## config.mk

```make
export PLATFORM = asap7
export DESIGN_NAME = sqr_meas
export DESIGN_NICKNAME = d
export VERILOG_FILES = /design/src/rtl/sqr_meas.sv
export SDC_FILE = /design/constraint.sdc
export NUM_CORES = 1
export LEC_CHECK = 0
export ABC_AREA = 1
export BUFFER_PORTS_ARGS = -buffer_cell BUFx2_ASAP7_75t_R
export CAP_MARGIN = 20
export CORE_UTILIZATION = 60
export CORNER = TC
export CTS_CLUSTER_DIAMETER = 5
export DETAILED_ROUTE_END_ITERATION = 16
export GPL_ROUTABILITY_DRIVEN = 1
export PLACE_DENSITY_LB_ADDON = 0.3
export SETUP_SLACK_MARGIN = 20.0
export SYNTH_ARGS = -nofsm -noshare
export SYNTH_HDL_FRONTEND = slang
export SYNTH_SLANG_ARGS = --single-unit
```

## constraint.sdc

```tcl
# times in ps, capacitances in fF
create_clock -name clk -period 520 [get_ports clk]
set_clock_uncertainty 20 [all_clocks]
set_input_delay 26 -clock clk [delete_from_list [all_inputs] [get_ports clk]]
set_output_delay 26 -clock clk [all_outputs]
set_load 1 [all_outputs]
```

## src/rtl/sqr_meas.sv

```systemverilog
// sqr_meas: hysteresis slicer plus period / high-time / level measurement of a sampled square wave.
// Optional macro SQR_MEAS_AVG4_EN reports the average of four consecutive cycles instead of every cycle.
module sqr_meas #(
  parameter int DATA_W = 14,
  parameter int CNT_W  = 24,
  parameter int THR    = 8192,
  parameter int HYST   = 256
) (
  input  logic              clk,
  input  logic              rst,
  input  logic              en,
  input  logic              sample_vld,
  input  logic [DATA_W-1:0] sample_in,
  output logic [CNT_W-1:0]  period,
  output logic [CNT_W-1:0]  high_time,
  output logic [DATA_W-1:0] level_hi,
  output logic [DATA_W-1:0] level_lo,
  output logic              meas_valid,
  output logic              timeout,
  output logic              busy
);
  typedef enum logic [1:0] {IDLE, SEEK, HIGH, LOW} state_t;

  localparam logic [DATA_W-1:0] RISE_THR = DATA_W'(THR + HYST);
  localparam logic [DATA_W-1:0] FALL_THR = DATA_W'(THR - HYST);
  localparam logic [CNT_W-1:0]  CNT_MAX  = {CNT_W{1'b1}};

  state_t            state_q, state_d;
  logic              level_q, level_d;
  logic [CNT_W-1:0]  cnt_q, cnt_d;
  logic [CNT_W-1:0]  hcnt_q, hcnt_d;
  logic [DATA_W-1:0] max_q, max_d;
  logic [DATA_W-1:0] min_q, min_d;
  logic [CNT_W-1:0]  period_q, period_d;
  logic [CNT_W-1:0]  high_time_q, high_time_d;
  logic [DATA_W-1:0] level_hi_q, level_hi_d;
  logic [DATA_W-1:0] level_lo_q, level_lo_d;
  logic              meas_valid_q, meas_valid_d;
  logic              timeout_q, timeout_d;
  logic              accept, rise, fall, done;

`ifdef SQR_MEAS_AVG4_EN
  localparam int SUM_W = CNT_W + 2;
  logic [SUM_W-1:0]  sum_p_q, sum_p_d;
  logic [SUM_W-1:0]  sum_h_q, sum_h_d;
  logic [DATA_W-1:0] acc_max_q, acc_max_d;
  logic [DATA_W-1:0] acc_min_q, acc_min_d;
  logic [1:0]        acc_n_q, acc_n_d;
  logic [SUM_W-1:0]  tot_p, tot_h;
  logic [DATA_W-1:0] cyc_max, cyc_min;
`endif

  always_comb begin
    state_d      = state_q;
    level_d      = level_q;
    cnt_d        = cnt_q;
    hcnt_d       = hcnt_q;
    max_d        = max_q;
    min_d        = min_q;
    period_d     = period_q;
    high_time_d  = high_time_q;
    level_hi_d   = level_hi_q;
    level_lo_d   = level_lo_q;
    meas_valid_d = 1'b0;
    timeout_d    = timeout_q;
    done         = 1'b0;

    // The comparator tracks every accepted sample, whatever the FSM is doing.
    accept = en && sample_vld;
    rise   = accept && !level_q && (sample_in >= RISE_THR);
    fall   = accept && level_q && (sample_in <= FALL_THR);
    if (rise) begin
      level_d = 1'b1;
    end else if (fall) begin
      level_d = 1'b0;
    end

    case (state_q)
      IDLE: begin
        if (en) state_d = SEEK;
      end
      SEEK: begin
        if (rise) begin
          cnt_d   = CNT_W'(1);
          hcnt_d  = CNT_W'(1);
          max_d   = sample_in;
          min_d   = '1;
          state_d = HIGH;
        end
      end
      HIGH: begin
        if (accept) begin
          if (cnt_q == CNT_MAX) begin
            timeout_d = 1'b1;
            state_d   = SEEK;
          end else begin
            cnt_d = cnt_q + 1'b1;
            if (fall) begin
              min_d   = sample_in;
              state_d = LOW;
            end else begin
              hcnt_d = hcnt_q + 1'b1;
              if (sample_in > max_q) max_d = sample_in;
            end
          end
        end
      end
      LOW: begin
        if (rise) begin
          done    = 1'b1;
          cnt_d   = CNT_W'(1);
          hcnt_d  = CNT_W'(1);
          max_d   = sample_in;
          min_d   = '1;
          state_d = HIGH;
        end else if (accept) begin
          if (cnt_q == CNT_MAX) begin
            timeout_d = 1'b1;
            state_d   = SEEK;
          end else begin
            cnt_d = cnt_q + 1'b1;
            if (sample_in < min_q) min_d = sample_in;
          end
        end
      end
      default: state_d = IDLE;
    endcase

    if (!en && state_q != IDLE) begin
      state_d = IDLE;
      cnt_d   = '0;
      hcnt_d  = '0;
    end

`ifdef SQR_MEAS_AVG4_EN
    sum_p_d   = sum_p_q;
    sum_h_d   = sum_h_q;
    acc_max_d = acc_max_q;
    acc_min_d = acc_min_q;
    acc_n_d   = acc_n_q;
    tot_p     = sum_p_q + SUM_W'(cnt_q);
    tot_h     = sum_h_q + SUM_W'(hcnt_q);
    cyc_max   = (max_q > acc_max_q) ? max_q : acc_max_q;
    cyc_min   = (min_q < acc_min_q) ? min_q : acc_min_q;
    // A saturation shows up as HIGH/LOW falling back to SEEK; it spoils the running average.
    if (!en || (state_d == SEEK && (state_q == HIGH || state_q == LOW))) begin
      sum_p_d   = '0;
      sum_h_d   = '0;
      acc_max_d = '0;
      acc_min_d = '1;
      acc_n_d   = '0;
    end else if (done) begin
      if (acc_n_q == 2'd3) begin
        period_d     = CNT_W'(tot_p >> 2);
        high_time_d  = CNT_W'(tot_h >> 2);
        level_hi_d   = cyc_max;
        level_lo_d   = cyc_min;
        meas_valid_d = 1'b1;
        timeout_d    = 1'b0;
        sum_p_d      = '0;
        sum_h_d      = '0;
        acc_max_d    = '0;
        acc_min_d    = '1;
        acc_n_d      = '0;
      end else begin
        sum_p_d   = tot_p;
        sum_h_d   = tot_h;
        acc_max_d = cyc_max;
        acc_min_d = cyc_min;
        acc_n_d   = acc_n_q + 2'd1;
      end
    end
`else
    if (done) begin
      period_d     = cnt_q;
      high_time_d  = hcnt_q;
      level_hi_d   = max_q;
      level_lo_d   = min_q;
      meas_valid_d = 1'b1;
      timeout_d    = 1'b0;
    end
`endif
  end

  always_ff @(posedge clk) begin
    if (rst) begin
      state_q      <= IDLE;
      level_q      <= 1'b0;
      cnt_q        <= '0;
      hcnt_q       <= '0;
      max_q        <= '0;
      min_q        <= '0;
      period_q     <= '0;
      high_time_q  <= '0;
      level_hi_q   <= '0;
      level_lo_q   <= '0;
      meas_valid_q <= 1'b0;
      timeout_q    <= 1'b0;
`ifdef SQR_MEAS_AVG4_EN
      sum_p_q      <= '0;
      sum_h_q      <= '0;
      acc_max_q    <= '0;
      acc_min_q    <= '1;
      acc_n_q      <= '0;
`endif
    end else begin
      state_q      <= state_d;
      level_q      <= level_d;
      cnt_q        <= cnt_d;
      hcnt_q       <= hcnt_d;
      max_q        <= max_d;
      min_q        <= min_d;
      period_q     <= period_d;
      high_time_q  <= high_time_d;
      level_hi_q   <= level_hi_d;
      level_lo_q   <= level_lo_d;
      meas_valid_q <= meas_valid_d;
      timeout_q    <= timeout_d;
`ifdef SQR_MEAS_AVG4_EN
      sum_p_q      <= sum_p_d;
      sum_h_q      <= sum_h_d;
      acc_max_q    <= acc_max_d;
      acc_min_q    <= acc_min_d;
      acc_n_q      <= acc_n_d;
`endif
    end
  end

  assign period     = period_q;
  assign high_time  = high_time_q;
  assign level_hi   = level_hi_q;
  assign level_lo   = level_lo_q;
  assign meas_valid = meas_valid_q;
  assign timeout    = timeout_q;
  assign busy       = (state_q != IDLE);

endmodule

```

[Yosys cells after proc, flatten, opt, wreduce, memory -nomap -nowiden]
Index checks and enable logic that the tools add are counted.
Operators by class
  $add $sub $neg: 2
  $lt $le $gt $ge: 4
  equality and inequality tests: 18
  multiplexer cells: 42
  reductions and logical operators: 23
Operator list (number)
  14-bit 2-to-1 mux: 13
  24-bit 2-to-1 mux: 7
  24-bit one-hot mux with 3 select lines: 1
  24-bit by 1-bit adder with 24-bit output (second input constant): 2
  24-bit one-hot mux with 2 select lines: 1
  14-bit one-hot mux with 3 select lines: 1
  14-bit one-hot mux with 2 select lines: 1
  24-bit == test (second input constant): 1
  2-bit 2-to-1 mux: 8
  2-bit inequality test (second input constant): 8
  3-bit inequality test (second input constant): 5
  14-bit >= comparator (second input constant): 1
  14-bit greater-than comparator: 1
  14-bit by 13-bit less-or-equal comparator with 1-bit output (second input constant): 1
  14-bit less-than comparator: 1
  6-bit AND reduction: 2
  1-bit 2-to-1 mux: 8
  2-bit one-hot mux with 4 select lines: 1
  8-bit AND reduction: 1
  2-bit nonzero test: 4
  1-bit logical AND: 6
  2-bit OR reduction: 3
  5-bit AND reduction: 1
  2-bit == test (second input constant): 2
  7 further kinds: 9
Storage, ports and cells
  bits in registers: 157
  input bits: 18
  output and inout port bits: 79
  word-level logic and storage cells: 101

[Longest topological paths before layout]
Gate-level depths: netlist of run 1.
  depth in word-level cells: 7
  gate-level depth with buffers: 12
  gate-level depth less buffers: 10

[Worst setup path after synthesis of run 1]
No wires, ideal clock.
  path type: flip-flop to flip-flop
  start point: reg cnt_q[14]
  end point: reg max_q[12]
  library setup time: 20.5 ps
  arrival: 342.0 ps
  required time: 479.5 ps
  slack: 137.5 ps
  stages on the path, launching flop included: 12
  path buffers: 1
  clock period less this slack: 382.5 ps
  path through: DFFHQNx1 > NOR2x1 > AND2x2 > NAND2x1 > NOR2x1 > NAND2x1 > NAND2x1 > AOI21x1 > AOI21x1 > BUFx6f > AND2x2 > NOR2x2
On the way
  word-level cells in the longest chain between the ends: 3
Ends and longest elaborated chain
  from (decl): line 30  | logic [CNT_W-1:0] cnt_q, cnt_d;
  from (signal assigned): line 209  | cnt_q <= cnt_d;
  24-bit == test: line 93  | if (cnt_q == CNT_MAX) begin
  2-bit inequality test (no source line)
  6-bit AND reduction (no source line)
  to (signal assigned): line 211  | max_q <= max_d;
  to (decl): line 32  | logic [DATA_W-1:0] max_q, max_d;
Every way passes these cells.
A chain may end at the register's enable or synchronous reset.

[Worst setup path after layout of run 1]
  start point: reg state_q[0]
  end point: reg max_q[7]
On the way
  word-level cells in the longest chain between the ends: 4
  elaborated cells on any way between the ends: 12
  classes of those cells: 8 x eq/ne; 1 x mux; 3 x reduce/logical
Ends and longest elaborated chain
  from (decl): line 28  | state_t state_q, state_d;
  from (signal assigned): line 207  | state_q <= state_d;
  2-bit == test or 2-bit by 1-bit == test with 1-bit output (tied branches): line 78  | case (state_q)
  2-bit OR reduction (no source line)
  2-bit by 1-bit inequality test with 1-bit output (no source line) or 2-bit nonzero test (tied branches)
  6-bit AND reduction (no source line)
Parallel ways exist; a longest one is shown, timed or not.

==> summary.md, run 1 <==
| Metric | Value |
|---|---|
| Status | complete, no violations |
| Area growth, synth to finish | 14.6% |
| Most frequent cells in the layout | INVx1 (205), DFFHQNx1 (157), BUFx2 (147) |
| Clock Latency Late Sink | 85 ps |
| Vias in the first global route | 7,985 |
| Filler instances | 1,020 |
| CTS tree | built |
| DR vias | 8,514 |
| Pin count of the biggest net entering global routing | 78 |
| Setup ws final | 105 ps |
| Main combinational cell family by area after synthesis | simple AND/OR/NAND/NOR gates |
| Hold Path Depth | 6 |
| Syn nets | 1,015 |
| NumNets Final | 1,149 |
| # resized after CTS | 0 |
| Routed len/inst | 1.86 µm |
| Netlist cell types | 32 |
| Total clock sinks | 157 |
| Slew Limit Fails | 0 |
| RSZ-0062 raised after global routing | no |
| Post-synthesis compound-gate area fraction | 22.1% |
| R2R depth | 11 |
| Worst flop-to-flop path endpoint | max_q[7] |
| Worst Hold End | min_q[1] |
| CTS clock-pin slew for the worst setup and hold paths | 16 ps |
| Hold_sp | sample_in[1] |
| Core ar. | 201 µm² |
| Adder-Cell Fraction of Synth Area | 1.27% |
| Arrival time at the worst endpoint | 467 ps |
| Critical Path Fanout Max | 28 |
| Leading area contributor after synthesis | DFFHQNx1 |
| Syn_area_per_cell | 0.124 µm² |
| Tcrit/Tclk final | 79.8% |
| Max cap viols | 0 |
| Leakage dissipation | 122 nW |
| Synth top area share | 37.0% |
| Post-DRT Antenna Nets | 0 |
| Commonest non-fill, non-tap cell in the layout | INVx1 |
| GRT Total Usage | 10.7% |
| Total Routed Length | 2.32 mm |
| Root cell of the clock tree | BUFx4 |
| Synth area leaders | DFFHQNx1 (37%), AO22x1 (8.1%), NAND2x1 (7.8%) |
| Dpl hpwl | 1.63 mm |
| Pwr dens | 7540 nW/µm² |
| Final setup TNS | 0 ps |
| DRC violations left | 0 |
| DRT iter0 DRCs | 154 |
| N_diodes | 0 |
| Synth Register Bits | 157 |
| Final setup fails | 0 |
| Max H-tree Level | 4 |
| Final GP Congestion | 0.559 |
| Initial Util | 61.6% |
| CTS buffer count | 17 |
| Total iterations of the first detailed-routing run | 4 |
| VDD IR max | 2.73 mV |
| Row count | 52 |
| Die span in x | 16.4 µm |
| Period minus WS final | 415 ps |
| Worst Setup Path Type | reg -> reg |
| Worst slew pin tran | 200 ps |
| Worst-case clock buffer depth | 2 |
| Final Hold Fails | 0 |
| Gr ovfl total | 0 |
| Simple-Gate Fraction of Synth Area | 26.4% |
| WP data required | 572 ps |
| Ports | 97 |
| Total Power | 1.07 mW |
| Die Ht | 16.4 µm |
| Register area share after synthesis | 37.0% |
| Dpl ws | 112 ps |
| Reg-to-reg slack, setup | 105 ps |
| YS warnings | 1 |
| XOR/XNOR Fraction of Synth Area | 3.24% |
| Share of cells above drive strength 1 | 25.3% |
| Worst hold path class | in -> reg |
| Mapped Area | 124 µm² |
| Post-Synthesis Cells | 997 |
| Via density | 6.82 |
| F_max | 2410 MHz |
| Worst setup EP type | flip-flop |
| Worst slew margin | 37.4% |
| Worst r2r src | state_q[0] |
| Critical Path Start Type | flip-flop |
| Port-buffer cells | 96 |
| Global-route wire length before repair | 3.77 mm |
| Die area | 268 µm² |
## Yosys cell counts
cell type  number
AOI221x1        1
AO221x1         2
OR4x1           3
XNOR2x2        10
AND4x1          6
NAND3x1        35
INVx1         205
OR3x1           4
AND2x4          5
OAI21x1        56
BUFx2          35
AND5x1          2
INVx2           1
AOI22x1         1
AOI21x1        55
NAND2x2         1
XOR2x2         15
AO21x1         19
AND3x1         28
NOR2x1         82
NOR3x1         12
BUFx6f          2
AO22x1         76
OA21x2         19
BUFx3           3
MAJx2          12
NOR2x2          7
DFFHQNx1      157
BUFx4f          2
AND2x2         29
NAND2x1       110
OA211x2         2
## sequential cells by signal, summed over array words and instances (netlist names), 2 cells and up
signal,cells
period,24
high_time,24
cnt_q,24
min_q,14
max_q,14
state_q,2
hcnt_q,24
level_hi,14
level_lo,14
## worst max path at each step
stage / cells past startpoint / endpoint / start / slack (ps)
final: 11 / max_q[7] / state_q[0] / 105
after global routing: 11 / max_q[7] / state_q[0] / 93
after CTS: 9 / hcnt_q[4] / state_q[0] / 113
after detailed placement: 9 / hcnt_q[11] / state_q[0] / 112
after global placement: 9 / hcnt_q[11] / state_q[0] / 119
after floorplan: 11 / max_q[12] / cnt_q[14] / 137
## critical path, cell delays in order (launching register included)
cell      delay (ps)
DFFHQNx1          88
INVx2             31
NOR2x1            43
AND2x2            36
NOR2x1            13
AOI21x1           18
AOI21x1           16
BUFx3             55
OAI21x1           19
BUFx2             26
NOR2x2             9
BUFx2             18
## cell families (layout without fill, tap and decap cells)
group | Yosys count | after routing
adder cells (fa/ha/maj) | 12 | 12
AND/OR/NAND/NOR | 324 | 324
XOR/XNOR | 25 | 25
AO/OA/AOI/OAI | 231 | 231
flip-flops | 157 | 157
buffers and inverters | 248 | 395
## routing by layer
layer / GRT usage [%] / routed length [µm] / up-vias
M1: - / - / 3453
M2: 24.3 / 865 / 4543
M3: 22.4 / 1160 / 447
M4: 3.07 / 231 / 71
M5: 2.44 / 60 / 0
M6: 0 / 0 / 0
M7: 0 / 0 / -
## power by group
group / switching (mW) / leakage (nW) / internal (mW)
registers: 0.0176 / 34.4 / 0.391
clock network: 0.154 / 9.41 / 0.230
logic: 0.170 / 77.9 / 0.107
## stage by stage
step	std cells	utilization, %	cell area [µm²]	hold slack, ps
2_1_floorplan	997	-	124	13.7
3_3_place_gp	1165	65.4	131	37.3
3_5_place_dp	1165	65.4	131	38.3
4_1_cts	1247	70.6	142	0.0175
5_1_grt	1248	70.6	142	1.19
6_report	1248	70.6	142	2.53
## cell type report
| cell class | count | area [µm²] | share of cell area, % |
|---|---|---|---|
| timing repair buffer | 157 | 11.6 | 8.21 |
| inverter | 206 | 9.03 | 6.36 |
| clock buffer | 22 | 5.32 | 3.75 |
| tap | 104 | 3.03 | 2.14 |
| clock inverter | 10 | 1.40 | 0.986 |
| sequential | 157 | 45.8 | 32.3 |
| multi-input combinational | 592 | 65.7 | 46.3 |
## what timing repair did
action,CTS,global route
endpoints found under the hold margin,31,2
setup buffers,0,0
setup endpoints to repair,0,0
hold buffers,50,1
Power figures use the tool's default switching activity.
==> run 2, diff against run 1 <==
Settings changed: ABC_AREA 1 to 0, CORE_UTILIZATION 60 to 53.
Clock period 520 ps to 330 ps, I/O delays scaled along.
==> summary.md, run 2 <==
| Metric | Value |
|---|---|
| Netlist cell types | 44 |
| Worst hold path class | in -> reg |
| YS warnings | 1 |
| Dpl ws | -2.66 ps |
| Routed len/inst | 2.12 µm |
| Ys flop type | DFFHQNx1 |
| NumNets Final | 1,034 |
| Final setup fails | 0 |
| Crit-path cells | OR4x1, NOR2x1, AND4x1, BUFx6f, OR5x1, OR3x1, AND3x1 |
| Post-Synthesis Cells | 779 |
| Total Power | 1.26 mW |
| Synth area leaders | DFFHQNx1 (42%), OAI22x1 (10%), INVx1 (4.9%) |
| Mapped Area | 110 µm² |
| Synth Register Bits | 157 |
| Worst setup EP type | flip-flop |
| Leakage dissipation | 144 nW |
| Share of cells above drive strength 1 | 44.5% |
| Most frequent cells in the layout | DFFHQNx1 (157), BUFx2 (146), INVx1 (120) |
| Post-route insts no fill | 1,135 |
| M4 wire len | 215 µm |
| Pin count of the biggest net entering global routing | 27 |
| Initial Util | 53.5% |
| DRC violations left | 0 |
| Via density | 7.31 |
| Final Hold Fails | 0 |
| Hold_sp | sample_in[0] |
| Max H-tree Level | 4 |
| Leading area contributor after synthesis | DFFHQNx1 |
| WHS | 2.31 ps |
| Global-route wire length before repair | 3.77 mm |
| Critical Path Fanout Max | 8 |
| Total iterations of the first detailed-routing run | 4 |
| DRT iter0 DRCs | 200 |
| Adder-Cell Fraction of Synth Area | 0.716% |
| Slowest CP cell | DFFHQNx1 |
| Register area share after synthesis | 41.6% |
| Tcrit/Tclk final | 99.2% |
| CTS clock-pin slew for the worst setup and hold paths | 16 ps |
| CTS tree | built |
| CTS buffer count | 17 |
| Total clock sinks | 157 |
| Syn nets | 797 |
| Filler instances | 974 |
| Main combinational cell family by area after synthesis | compound AO/OA/AOI/OAI gates |
| Gr ovfl total | 0 |
| Area growth, synth to finish | 26.0% |
| Worst r2r src | cnt_q[18] |
| Post-DRT Antenna Nets | 0 |
| N_diodes | 0 |
| Total Routed Length | 2.41 mm |
| Post-synthesis compound-gate area fraction | 25.8% |
| Critical Path Start Type | flip-flop |
| Crit path largest cell delay | 54 ps |
| Crit path launch | cnt_q[18] |
| Wire length on M3 | 1.23 mm |
| Die Ht | 16.4 µm |
| Commonest non-fill, non-tap cell in the layout | DFFHQNx1 |
| Pwr dens | 9070 nW/µm² |
| VDD IR max | 3.93 mV |
| Syn_area_per_cell | 0.141 µm² |
| Simple-Gate Fraction of Synth Area | 18.7% |
| Synth top area share | 41.6% |
| Most common cell in the netlist | DFFHQNx1 |
| Worst slew margin | 71.7% |
| Root cell of the clock tree | BUFx4 |
| GRT Total Usage | 10.8% |
| Status | complete, no violations |
| Worst Setup Path Type | reg -> reg |
| Max cap viols | 0 |
| Wire length on M2 | 895 µm |
| Row count | 53 |
| Die span in x | 16.4 µm |
| Port-buffer cells | 96 |
| Final GP Congestion | 0.593 |
| Slew Limit Fails | 0 |
| Arrival time at the worst endpoint | 377 ps |
| F_max | 3050 MHz |
| Clock Latency Late Sink | 87 ps |
| DR vias | 8,299 |
| Worst slew pin tran | 90.6 ps |
| Period minus WS final | 327 ps |
| RSZ-0062 raised after global routing | yes |
| XOR/XNOR Fraction of Synth Area | 3.50% |
| Worst-case clock buffer depth | 2 |
| Async set-reset flop share out of synthesis | 0% |
| Core ar. | 206 µm² |
| Dpl hpwl | 1.66 mm |
| Ports | 97 |
| Vias in the first global route | 7,747 |
| Die area | 269 µm² |
| Layout Utilization | 67.4% |
| Placed cells | 1,026 |
| Top post-synthesis cells by count | DFFHQNx1 (157), INVx1 (122), OAI22x1 (77) |
| WP data required | 379 ps |
| Setup ws final | 2.65 ps |
[run 2: changes by cell type after synthesis, sizes merged, moves of 18 or more]
cell | before | now
BUF | 42 | 60
OA211 | 2 | 22
NOR2 | 89 | 9
OR3 | 4 | 47
NAND2 | 111 | 25
AOI21 | 55 | 10
NAND3 | 35 | 4
OAI21 | 56 | 18
OAI22 | 0 | 77
OR4 | 3 | 27
AO22 | 76 | 5
INV | 206 | 122
[run 2: critical path, delay by kind of cell, from the launching register on]
kind / cells / cell delay (ps)
AND/OR/NAND/NOR: 6 / 210
flip-flops: 1 / 54
buffers and inverters: 1 / 25
[run 2: final timing paths]
kind | end | slack [ps] | cells after the start
setup / recovery | hcnt_q[18] | 3 | 7
hold / removal | max_q[0] | 2 | 6
setup reg to reg | hcnt_q[18] | 3 | 7
hold reg to reg | period[13] | 32 | 1
[run 2: final cells by class]
cell class / count / area, µm² / area share (%)
inverters: 122 / 5.38 / 3.88
clock buffers: 25 / 4.30 / 3.10
multi-input cells: 440 / 54.0 / 39.0
clock inverters: 7 / 0.642 / 0.463
well taps: 106 / 3.09 / 2.23
repair buffers: 278 / 25.4 / 18.3
flip-flops and latches: 157 / 45.8 / 33.0
[run 2: power by group]
group	switching [mW]	total (mW)	internal [mW]	leakage (nW)
Combinational	0.0831	0.170	0.0870	103
Clock	0.220	0.491	0.271	6.96
Sequential	0.0122	0.596	0.584	34.4
Total	0.315	1.26	0.941	144
[run 2: stage by stage]
stage,instance area [µm²],setup TNS (ps)
after floorplan,111,-251
after global placement,125,0
after detailed placement,125,-17.1
after CTS,136,0
after global routing,139,-79.8
final,139,0
[run 2: kinds of logic after synthesis]
| group | Yosys count |
|---|---|
| AND/OR/NAND/NOR | 217 |
| AO/OA/AOI/OAI | 193 |
| buffers and inverters | 182 |
| flip-flops | 157 |
| XOR/XNOR | 24 |
| adder cells (fa/ha/maj) | 6 |
[run 2: what timing repair did]
action | in CTS | in global routing
setup buffers | 15 | 10
setup endpoints to repair | 127 | 122
hold buffers | 46 | 0
pin swaps | 29 | 69
hold endpoints to repair | 42 | 0
gates cloned | 1 | 5
resized for setup | 22 | 28
[run 2: per-layer routing]
layer  vias to the layer above  GRT usage, %
M1                        3192             -
M3                         440          23.0
M6                           0             0
M7                           -             0
M2                        4584          23.7
M4                          81          2.79
M5                           2          2.83
==> run 3, diff against run 2 <==
Settings changed: GPL_TIMING_DRIVEN set to 0.
==> summary.md, run 3 (synthesis gave the netlist of run 2 again) <==
| Metric | Value |
|---|---|
| Status | finished with violations |
| Failing checks | setup timing |
| CTS buffer count | 17 |
| Worst hold path class | in -> reg |
| Pwr dens | 9730 nW/µm² |
| Row count | 53 |
| Global-route wire length before repair | 3.73 mm |
| Total Power | 1.35 mW |
| Dpl hpwl | 1.54 mm |
| N_diodes | 0 |
| R2R depth | 8 |
| WHS | 3.49 ps |
| Total iterations of the first detailed-routing run | 4 |
| Crit-path cells | OR4x1, OR4x1, OA31x2, OA211x2, BUFx6f, NAND3x2, BUFx6f, OA211x2 |
| Crit path largest cell delay | 55 ps |
| RSZ-0062 raised after global routing | yes |
| Hold_sp | en |
| Worst slew margin | 78.0% |
| Core ar. | 206 µm² |
| Via density | 7.21 |
| Worst slew pin tran | 70.3 ps |
| Share of cells above drive strength 1 | 44.9% |
| F_max | 2960 MHz |
| Critical Path Start Type | flip-flop |
| Gr ovfl total | 0 |
| VDD IR max | 4.01 mV |
| Worst setup EP type | flip-flop |
| DRT iter0 DRCs | 186 |
| Final GP Congestion | 0.590 |
| Die area | 269 µm² |
| Crit path buffers/inverters | 2 |
| Period minus WS final | 337 ps |
| Die span in x | 16.4 µm |
| Total clock sinks | 157 |
| Initial Util | 53.5% |
| Critical Path Fanout Max | 6 |
| Reg-to-reg slack, setup | -7 ps |
| Most frequent cells in the layout | BUFx2 (168), DFFHQNx1 (153), INVx1 (120) |
| Max H-tree Level | 4 |
| CTS tree | built |
| Final Hold Fails | 0 |
| Root cell of the clock tree | BUFx4 |
| Arrival time at the worst endpoint | 387 ps |
| Ports | 97 |
| Worst Hold End | hcnt_q[0] |
| Area growth, synth to finish | 26.2% |
| Routed len/inst | 2.08 µm |
| Tcrit/Tclk final | 102% |
| Worst r2r src | cnt_q[17] |
| Setup ws final | -7.46 ps |
| Port-buffer cells | 86 |
| Hold Path Depth | 6 |
| Worst-case clock buffer depth | 2 |
| Worst flop-to-flop path endpoint | min_q[10] |
| Commonest non-fill, non-tap cell in the layout | BUFx2 |
| DRC violations left | 0 |
| CP delay by family, top | simple AND/OR/NAND/NOR gates |
| Slew Limit Fails | 0 |
| Slowest CP cell | DFFHQNx1 |
| Filler instances | 1,011 |
| WP data required | 380 ps |
| NumNets Final | 1,039 |
| Leakage dissipation | 141 nW |
| Pin count of the biggest net entering global routing | 17 |
| Clock Latency Late Sink | 85 ps |
| Multi-input gate area | 54.1 µm² |
| Post-DRT Antenna Nets | 0 |
| Worst Setup Path Type | reg -> reg |
| GRT Total Usage | 10.8% |
| Max cap viols | 0 |
| FF/Latch Area | 45.8 µm² |
| CTS clock-pin slew for the worst setup and hold paths | 17 ps |
| Final setup fails | 14 |
| Vias in the first global route | 7,652 |
| DR vias | 8,225 |
| Total Routed Length | 2.37 mm |
| Die Ht | 16.4 µm |
==> run 3: cell types whose count changed in the layout (fill, tap and decap cells not counted), sizes merged <==
| cell | delta |
|---|---|
| INV | -3 |
| BUF | +8 |
==> run 3: area by class of cell <==
type / count / area share, %
multi-input cells: 440 / 38.9
flip-flops and latches: 157 / 33.0
repair buffers: 223 / 12.9
plain buffers: 60 / 4.71
clock buffers: 28 / 4.07
inverters: 122 / 3.86
well taps: 106 / 2.23
clock inverters: 4 / 0.262
==> run 3: routing by layer <==
metal	global-route usage (%)	vias up	wire length (µm)
M6	0	0	0
M2	24.2	4454	871
M3	22.1	474	1200
M4	2.54	94	208
M5	3.57	0	89
M7	0	-	0
M1	-	3203	-
==> run 3: worst max-delay path by stage <==
stage               cells after the start    endpoint  slack (ps)       from
detailed placement                      7    max_q[3]         -34   cnt_q[0]
finish                                  8   min_q[10]          -7  cnt_q[17]
global route                            8  hcnt_q[22]         -13  hcnt_q[0]
CTS                                     8   min_q[10]          -6  cnt_q[16]
global placement                        7    max_q[3]         -34   cnt_q[0]
floorplan                               8  hcnt_q[21]         -11  hcnt_q[0]
==> run 3: stage by stage <==
stage	std cells	area, µm²	worst slack [ps]	util, %	TNS (ps)
floorplan	779	111	-11.4	-	-251
global placement	971	120	-34.0	58.3	-1385
detailed placement	971	120	-34.4	58.3	-1319
CTS	1118	137	-6.08	66.4	-75.3
global route	1140	139	-13.4	67.6	-249
finish	1140	139	-7.46	67.6	-72.5
==> run 3: what timing repair did <==
item,in CTS,in global routing
endpoints found under the setup margin,137,92
hold buffers,55,1
pin swaps,42,32
setup buffers,58,21
endpoints found under the hold margin,41,1
gates resized for setup,33,12
cloned,2,0
==> run 3: tightest hold or removal path, cell delays in order <==
cell	delay, ps
BUFx2	15
BUFx2	20
BUFx2	22
INVx1	10
AOI21x1	17
AND3x1	18
==> run 3: where the power goes <==
| part | switching (mW) | internal [mW] |
|---|---|---|
| Clock | 0.222 | 0.359 |
| Combinational | 0.0842 | 0.0894 |
| Sequential | 0.0133 | 0.584 |
